--- config.mk ---
export PLATFORM = asap7
export DESIGN_NAME = axis_4to1_sched
export DESIGN_NICKNAME = d
export VERILOG_FILES = /design/src/rtl/axis_4to1_sched.sv
export SDC_FILE = /design/constraint.sdc
export NUM_CORES = 1
export LEC_CHECK = 0
export ABC_AREA = 1
export BUFFER_PORTS_ARGS = -buffer_cell BUFx2_ASAP7_75t_R
export CORE_AREA = 1 1 8.9 9.1
export CORNER = BC
export DETAILED_ROUTE_END_ITERATION = 10
export DIE_AREA = 0 0 9.9 10.1
export SLEW_MARGIN = 0
export SYNTH_ARGS = -nofsm -noshare
export SYNTH_HDL_FRONTEND = slang
export SYNTH_SLANG_ARGS = --single-unit
--- constraint.sdc ---
# times in ps, capacitances in fF
create_clock -name clki -period 735 [get_ports clki]
set_clock_uncertainty 10 [all_clocks]
set_input_delay 36.75 -clock clki [delete_from_list [all_inputs] [get_ports clki]]
set_output_delay 36.75 -clock clki [all_outputs]
set_load 1 [all_outputs]
--- src/rtl/axis_4to1_sched.sv ---
// axis_4to1_sched: packet-granular weighted round-robin scheduler for the 4:1
// AXI-Stream merge switch. Only one source is left unsuppressed at a time; the
// merged master handshake (tvalid/tready/tlast/tid) marks packet boundaries.
//
// Handshake: a beat is counted on a cycle where m_tvalid & m_tready are both
// high at the rising clki edge; a beat with m_tlast high is end-of-packet.
// Neither side is back-pressured by this block; it only observes.
//
// Optional build macro AXIS_SCHED_WDOG_EN adds a stall watchdog (parameter
// WDOG_CYC, output wdog_hit) that reclaims a grant whose packet stops moving.
module axis_4to1_sched #(
  parameter int WEIGHT_W = 4
`ifdef AXIS_SCHED_WDOG_EN
  , parameter int WDOG_CYC = 1024
`endif
) (
  input  logic                  clki,
  input  logic                  rsti,
  input  logic [3:0]            s_req,
  input  logic [4*WEIGHT_W-1:0] cfg_weight,
  input  logic                  m_tvalid,
  input  logic                  m_tready,
  input  logic                  m_tlast,
  input  logic [1:0]            m_tid,
  output logic [3:0]            arb_suppress,
  output logic                  grant_vld,
  output logic [1:0]            grant_id,
  output logic                  busy,
  output logic                  err_tid,
`ifdef AXIS_SCHED_WDOG_EN
  output logic                  wdog_hit,
`endif
  output logic                  dbg_state
);

  typedef enum logic {ST_ARB = 1'b0, ST_GRANT = 1'b1} state_t;

  state_t              r_state;
  state_t              w_next_state;
  logic [1:0]          r_ptr;
  logic [1:0]          r_grant_id;
  logic [WEIGHT_W-1:0] r_credit;
  logic                r_busy;
  logic                r_err_tid;

  logic                w_beat;
  logic                w_tid_match;
  logic                w_beat_own;
  logic                w_beat_foreign;
  logic                w_eop_own;
  logic                w_req_drop;
  logic [3:0]          w_elig;
  logic                w_any_elig;
  logic                w_cont;
  logic [1:0]          w_pick;
  logic [1:0]          w_scan_idx;
  logic                w_found;
  logic [WEIGHT_W-1:0] w_pick_weight;
  logic                w_wdog_fire;

  // Handshake decode; beats only matter while a grant is active.
  assign w_beat         = m_tvalid & m_tready;
  assign w_tid_match    = (m_tid == r_grant_id);
  assign w_beat_own     = (r_state == ST_GRANT) & w_beat & w_tid_match;
  assign w_beat_foreign = (r_state == ST_GRANT) & w_beat & ~w_tid_match;
  assign w_eop_own      = w_beat_own & m_tlast;
  assign w_req_drop     = (r_state == ST_GRANT) & ~s_req[r_grant_id] & ~r_busy;

  // Eligibility: requesting and not disabled by a zero weight.
  always_comb begin
    w_elig = 4'b0000;
    for (int i = 0; i < 4; i++) begin
      w_elig[i] = s_req[i] & (cfg_weight[i*WEIGHT_W +: WEIGHT_W] != '0);
    end
  end

  assign w_any_elig = |w_elig;
  // Remaining credit keeps the same port for another packet.
  assign w_cont     = (r_credit != '0) & w_elig[r_grant_id];

  // Rotating scan starting at the pointer, first eligible port wins.
  always_comb begin
    w_pick     = r_ptr;
    w_found    = 1'b0;
    w_scan_idx = r_ptr;
    for (int k = 0; k < 4; k++) begin
      w_scan_idx = r_ptr + k[1:0];
      if (!w_found && w_elig[w_scan_idx]) begin
        w_pick  = w_scan_idx;
        w_found = 1'b1;
      end
    end
  end

  assign w_pick_weight = cfg_weight[int'(w_pick)*WEIGHT_W +: WEIGHT_W];

`ifdef AXIS_SCHED_WDOG_EN
  localparam int CW = (WDOG_CYC > 2) ? $clog2(WDOG_CYC) : 1;
  localparam logic [CW-1:0] WDOG_LAST = CW'(WDOG_CYC - 1);

  logic [CW-1:0] r_wdog_cnt;
  logic          r_wdog_hit;

  assign w_wdog_fire = (r_state == ST_GRANT) & r_busy & ~w_beat &
                       (r_wdog_cnt == WDOG_LAST);

  // Stall counter: runs only mid-packet, restarts on any beat.
  always_ff @(posedge clki) begin
    if (rsti) begin
      r_wdog_cnt <= '0;
      r_wdog_hit <= 1'b0;
    end else begin
      r_wdog_hit <= w_wdog_fire;
      if ((r_state == ST_GRANT) && r_busy && !w_beat && !w_wdog_fire)
        r_wdog_cnt <= r_wdog_cnt + 1'b1;
      else
        r_wdog_cnt <= '0;
    end
  end

  assign wdog_hit = r_wdog_hit;
`else
  assign w_wdog_fire = 1'b0;
`endif

  // FSM state register.
  always_ff @(posedge clki) begin
    if (rsti) r_state <= ST_ARB;
    else      r_state <= w_next_state;
  end

  // FSM next state: ARB decides in one cycle; GRANT ends on own eop or idle drop.
  always_comb begin
    w_next_state = r_state;
    case (r_state)
      ST_ARB: begin
        if (w_cont || w_any_elig) w_next_state = ST_GRANT;
      end
      ST_GRANT: begin
        if (w_eop_own || w_req_drop || w_wdog_fire) w_next_state = ST_ARB;
      end
      default: w_next_state = ST_ARB;
    endcase
  end

  // FSM outputs: everyone blocked in ARB, only the granted port open in GRANT.
  always_comb begin
    arb_suppress = 4'b1111;
    grant_vld    = 1'b0;
    if (r_state == ST_GRANT) begin
      arb_suppress = ~(4'b0001 << r_grant_id);
      grant_vld    = 1'b1;
    end
  end

  // Grant bookkeeping: pick/credit/pointer, packet-in-flight flag, tid error.
  always_ff @(posedge clki) begin
    if (rsti) begin
      r_ptr      <= 2'd0;
      r_grant_id <= 2'd0;
      r_credit   <= '0;
      r_busy     <= 1'b0;
      r_err_tid  <= 1'b0;
    end else begin
      if ((r_state == ST_ARB) && !w_cont && w_any_elig) begin
        r_grant_id <= w_pick;
        r_credit   <= w_pick_weight;
        r_ptr      <= w_pick + 2'd1;
      end
      if (w_beat_foreign) r_err_tid <= 1'b1;
      if (w_eop_own) begin
        r_credit <= (r_credit != '0) ? r_credit - {{(WEIGHT_W-1){1'b0}}, 1'b1} : '0;
        r_busy   <= 1'b0;
      end else if (w_beat_own) begin
        r_busy <= 1'b1;
      end
      if (w_wdog_fire) begin
        r_credit <= '0;
        r_busy   <= 1'b0;
        r_ptr    <= r_grant_id + 2'd1;
      end
    end
  end

  assign grant_id  = r_grant_id;
  assign busy      = r_busy;
  assign err_tid   = r_err_tid;
  assign dbg_state = r_state;

endmodule

==> reports/metrics.cfg, run 1 <==
[outcome]
outcome=completed

[layout]
drive_above_1_share_pct=25.8
mostFrequentLayoutCell=NOR2x1
stdcell_count=298
nets=268
antenna_cells=0
final_cell_mix=NOR2x1, BUFx2, INVx1
area_growth_pct=19.1

[routing]
drc=0
vias=1715
routed_via_density=5.76
drt-initial-drc-count=23
antenna_left=0
routedWlPerCell_um=1.47
firstDrtPassIters=3
totalWireLength_um=438

[worst_hold_path]
min_path_type=in -> reg

[global_routing]
grt_pass1_vias=1640
overflow=0
grt_max_degree=12
track_usage_pct=5.66
grt_pass1_wl_um=726

[floorplan]
dieArea_um2=100
rows=29
die_w_um=9.90
pin_count=37
die_h_um=10.1
start_util_pct=34.6
core_area_um2=61.3

[synthesis]
ys_types=28
netlist_instances=206
ys.flop_type=DFFHQNx1
avgSynthCellArea_um2=0.103
synth-seq-area-share_pct=15.1
synth_seq_cells=11
synthArstFlopShare_pct=0
synthesis.area_um2=21.2
syn_nets=233
yosys_warnings=1

[sta]
holdWs_ps=11.5
timing.fmax_mhz=3110
final.setup.tns_ps=0
setup_viol=0
worst_pin_slew_ps=90.1
fin_ws_ps=413
post-route-min-period_ps=322
slew_headroom_pct=71.8
hold_viol_final=0
rsz0062_at_grt=no
slew_violations=0
finalCritPeriodShare_pct=43.8

[critical_path]
required_ps=749
timing.critical_path.cells=INVx1 > AOI21x1 > OAI21x1 > NAND2x1 > NAND2x1 > AOI21x1 > XOR2x2 > OR2x2 > OA21x2 > OAI21x1 > NOR2x2
critPathKind=reg -> reg
worstPathArrival_ps=336
critPathSlowestCell=DFFHQNx1
worstPathMaxFanout=11
cp-start-kind=flip-flop
crit_path_max_incr_delay_ps=76
cp-end-kind=flip-flop

[cts]
clkSlewWorstSetupHoldPaths_ps=16
cts_hold_buffers=0
cts_tree=done
ctsRootBufferMaster=BUFx2
clock_sinks=11
clkLatencyLatePin_ps=30
cts_made_buffers=3
clk_path_buf_depth=2
postCtsSetupRepairBufs=0
htree_levels=1
cts_resized=0

[flow_run]
maxCapViolations=0

[placement]
gp_congestion=0.576
place_ws_ps=412
io_buffers=36
placed_cells=294
hpwlAfterDp_um=371

[power_and_ir_drop]
power.density_nw_per_um2=12800
power_uw=324
power.leakage_uw=0.0140
max-vdd-ir-drop_mv=1.78

cell type report:
cell class / instances / area, µm²
Clock buffer: 4 / 0.292
Multi-Input combinational cell: 152 / 15.8
Timing Repair Buffer: 36 / 2.62
Tap cell: 58 / 1.69
Inverter: 37 / 1.66
Sequential cell: 11 / 3.21
Fill cell: 350 / 36.0
worst paths after layout:
kind | slack [ps] | cells past startpoint | to | startpoint
worst max-delay path | 413 | 11 | r_ptr[1]$_SDFFE_PP0P_ | r_ptr[0]$_SDFFE_PP0P_
worst min-delay path | 11 | 2 | dbg_state$_SDFF_PP0_ | rsti
worst max register to register | 413 | 11 | r_ptr[1]$_SDFFE_PP0P_ | r_ptr[0]$_SDFFE_PP0P_
worst min register to register | 37 | 2 | err_tid$_SDFFE_PP0P_ | err_tid$_SDFFE_PP0P_
worst max-delay path: cells and delay by family (launching register included):
| kind | cells | cell delay [ps] |
|---|---|---|
| AO/OA/AOI/OAI | 5 | 80 |
| XOR/XNOR | 1 | 41 |
| buffers and inverters | 1 | 39 |
| flip-flops | 1 | 76 |
| AND/OR/NAND/NOR | 4 | 62 |
cell usage after synthesis, types with 3 or more instances:
master | number | area share, %
NOR2x1 | 57 | 23
OR3x1 | 3 | 1.2
DFFHQNx1 | 11 | 15
AOI21x1 | 23 | 13
INVx2 | 3 | 0.82
AO21x1 | 5 | 2.1
OA211x2 | 3 | 1.6
NOR3x1 | 3 | 2.3
OA21x2 | 5 | 2.4
BUFx2 | 4 | 1.4
NAND2x2 | 3 | 2.1
OAI21x1 | 15 | 8.2
AND3x1 | 9 | 3.7
INVx1 | 34 | 7.0
NAND2x1 | 10 | 4.1
registers in the layout (all words and copies together), names as in the netlist:
register	flops
busy	1
dbg_state	1
err_tid	1
grant_id	2
r_credit	4
r_ptr	2
logic make-up after synthesis:
kind of cell | count (synthesis) | share of synthesized area (%)
compound gates | 55 | 29.9
simple gates | 93 | 41.5
flops | 11 | 15.1
buf+inv | 43 | 10.4
xor+xnor | 4 | 3.09
metrics by stage:
stage                     utilization (%)  instance area (µm²)
final                                41.2                 25.3
after global routing                 41.2                 25.3
after CTS                            41.2                 25.3
after detailed placement             40.8                 25.0
after global placement               40.8                 25.0
after floorplan                         -                 21.2
power breakdown:
part           internal (µW)  total (µW)  switching [µW]
Clock                   7.22        15.3            8.07
Combinational           95.0         252             157
Sequential              38.7        57.0            18.3
per-layer routing:
metal | vias to the layer above | routed length [µm] | global-route usage [%]
M2 | 878 | 166 | 12.0
M7 | - | 0 | 0
M3 | 83 | 219 | 11.6
M4 | 32 | 27 | 1.54
M6 | 0 | 0 | 0
M5 | 0 | 25 | 2.37
M1 | 722 | - | -
(Power assumes the default switching activity.)
==> run 2, diff against run 1 <==
==> constraint.sdc (replaced) <==
# times in ps, capacitances in fF
create_clock -name clki -period 340 [get_ports clki]
set_clock_uncertainty 10 [all_clocks]
set_input_delay 17 -clock clki [delete_from_list [all_inputs] [get_ports clki]]
set_output_delay 17 -clock clki [all_outputs]
set_load 1 [all_outputs]
==> run 2 against run 1 <==
  * Die area did not move
  * Via count fell by 0.35%
  * Highest routed layer unchanged
  * Clock power rose by 110%
  * Critical path type unchanged
==> reports/metrics.cfg, run 2 (synthesized netlist as in run 1, its figures left out) <==
[layout]
stdcell_area_um2=25.4
nets=270
area_growth_pct=19.9
mostFrequentLayoutCell=NOR2x1
top_register=r_credit
final_cell_mix=NOR2x1, BUFx2, INVx1
antenna_cells=0
utilization_pct=41.5
drive_above_1_share_pct=26.4
largest_reg_flops=4

[power_and_ir_drop]
max-vdd-ir-drop_mv=3.83
comb_power_share_pct=79.3
power.leakage_uw=0.0141
clockPowerShare_pct=4.6
p_sw_share_pct=56.4
p_int_uw=306
power_uw=702
power.switching_uw=396
power.density_nw_per_um2=27600
seqPwrFrac_pct=16.1

[cts]
htree_levels=1
cts_made_buffers=3
cts_tree=done
ctsRootBufferMaster=BUFx2
clk_path_buf_depth=2
clkSlewWorstSetupHoldPaths_ps=16
cts_resized=0
clkLatencyLatePin_ps=30
clock_sinks=11

[sta]
hold_viol_final=0
final.setup.tns_ps=0
timing.fmax_mhz=3620
slew_violations=0
post-route-min-period_ps=276
fin_ws_ps=63.6
finalCritPeriodShare_pct=81.3
worst_pin_slew_ps=76.7
slew_headroom_pct=76.0
setup_viol=0
rsz0062_at_grt=no

[routing]
antenna_left=0
firstDrtPassIters=2
routedWlPerCell_um=1.45
totalWireLength_um=434
drt-initial-drc-count=14
vias=1709
drc=0
routed_via_density=5.70

[critical_path]
worstPathMaxFanout=10
cp-start-kind=flip-flop
timing.critical_path.cells=INVx1 > OAI21x1 > NAND2x2 > INVx2 > AOI21x1 > XOR2x2 > OR2x2 > OA21x2 > OAI21x1 > NOR2x2
crit_top_cell=OAI21x1
r2r_setup_slack_ps=64
crit_path_max_incr_delay_ps=60
crit_start=r_ptr[1]$_SDFFE_PP0P_
rr_worst_depth=10
critPathSlowestCell=DFFHQNx1
r2r_start=r_ptr[1]$_SDFFE_PP0P_
r2r-end=r_ptr[1]$_SDFFE_PP0P_
worstPathArrival_ps=291
critPathKind=reg -> reg
cp-end-kind=flip-flop
required_ps=354

[floorplan]
start_util_pct=34.6
pin_count=37
dieArea_um2=100
die_w_um=9.90
core_area_um2=61.3
die_h_um=10.1
rows=29

[placement]
io_buffers=36
place_ws_ps=60.4
placed_cell_area_um2=25.1
hpwlAfterDp_um=372
gp_congestion=0.541

[worst_hold_path]
min_path_type=in -> reg
min_path_cells=3
holdPathEnd=dbg_state$_SDFF_PP0_
hold_start=rsti

[flow_run]
maxCapViolations=0

[global_routing]
grt_max_degree=11
grt_pass1_wl_um=715
grt_pass1_vias=1672
track_usage_pct=5.61
overflow=0

[outcome]
outcome=completed

## run 2: worst max-delay path: cells and delay by family, from the launching register on
family	cells	cell delay, ps
and+or+nand+nor	3	50
xor gates and xnor gates	1	42
DFF	1	60
buffers and inverters	2	47
AOI/OAI and AO/OA	4	58
## run 2: final cells by class
class	count	area (µm²)
Clock buffer	4	0.292
Inverter	37	1.66
Tap cell	58	1.69
Fill cell	333	35.9
Multi-Input combinational cell	152	15.8
Timing Repair Buffer	38	2.78
Sequential cell	11	3.21
## run 2: through the flow
stage / hold slack (ps) / std cells
global route: 2.94 / 300
CTS: 3.05 / 300
finish: 3.28 / 300
floorplan: 21.8 / 206
detailed placement: 26.0 / 295
global placement: 26.0 / 295
## run 2: worst max-delay path by stage
stage / cells after the start / end / slack [ps]
6_report: 10 / r_ptr[1]$_SDFFE_PP0P_ / 64
5_1_grt: 10 / r_ptr[1]$_SDFFE_PP0P_ / 57
3_3_place_gp: 10 / r_ptr[1]$_SDFFE_PP0P_ / 62
2_1_floorplan: 11 / r_ptr[1]$_SDFFE_PP0P_ / 88
3_5_place_dp: 10 / r_ptr[1]$_SDFFE_PP0P_ / 60
4_1_cts: 10 / r_ptr[1]$_SDFFE_PP0P_ / 65
## run 2: layer usage
layer | up-vias | routed length, µm | GRT usage, %
M5 | 0 | 28 | 2.59
M4 | 33 | 29 | 1.58
M7 | - | 0 | 0
M6 | 0 | 0 | 0
M3 | 86 | 211 | 11.5
M2 | 864 | 164 | 11.7
M1 | 726 | - | -
## run 2: timing repair
action                                 4_1_cts  5_1_grt
setup buffers                                0        0
hold buffers                                 1        0
endpoints found under the hold margin        4        0
## run 2: power by group through the flow
| stage | combinational [µW] | clock, µW | sequential (µW) |
|---|---|---|---|
| 2_1_floorplan | 522 | 0 | 98.3 |
| 3_3_place_gp | 555 | 0 | 115 |
| 3_5_place_dp | 557 | 0 | 115 |
| 4_1_cts | 558 | 33.7 | 113 |
| 5_1_grt | 582 | 35.8 | 114 |
| 6_report | 557 | 32.5 | 113 |
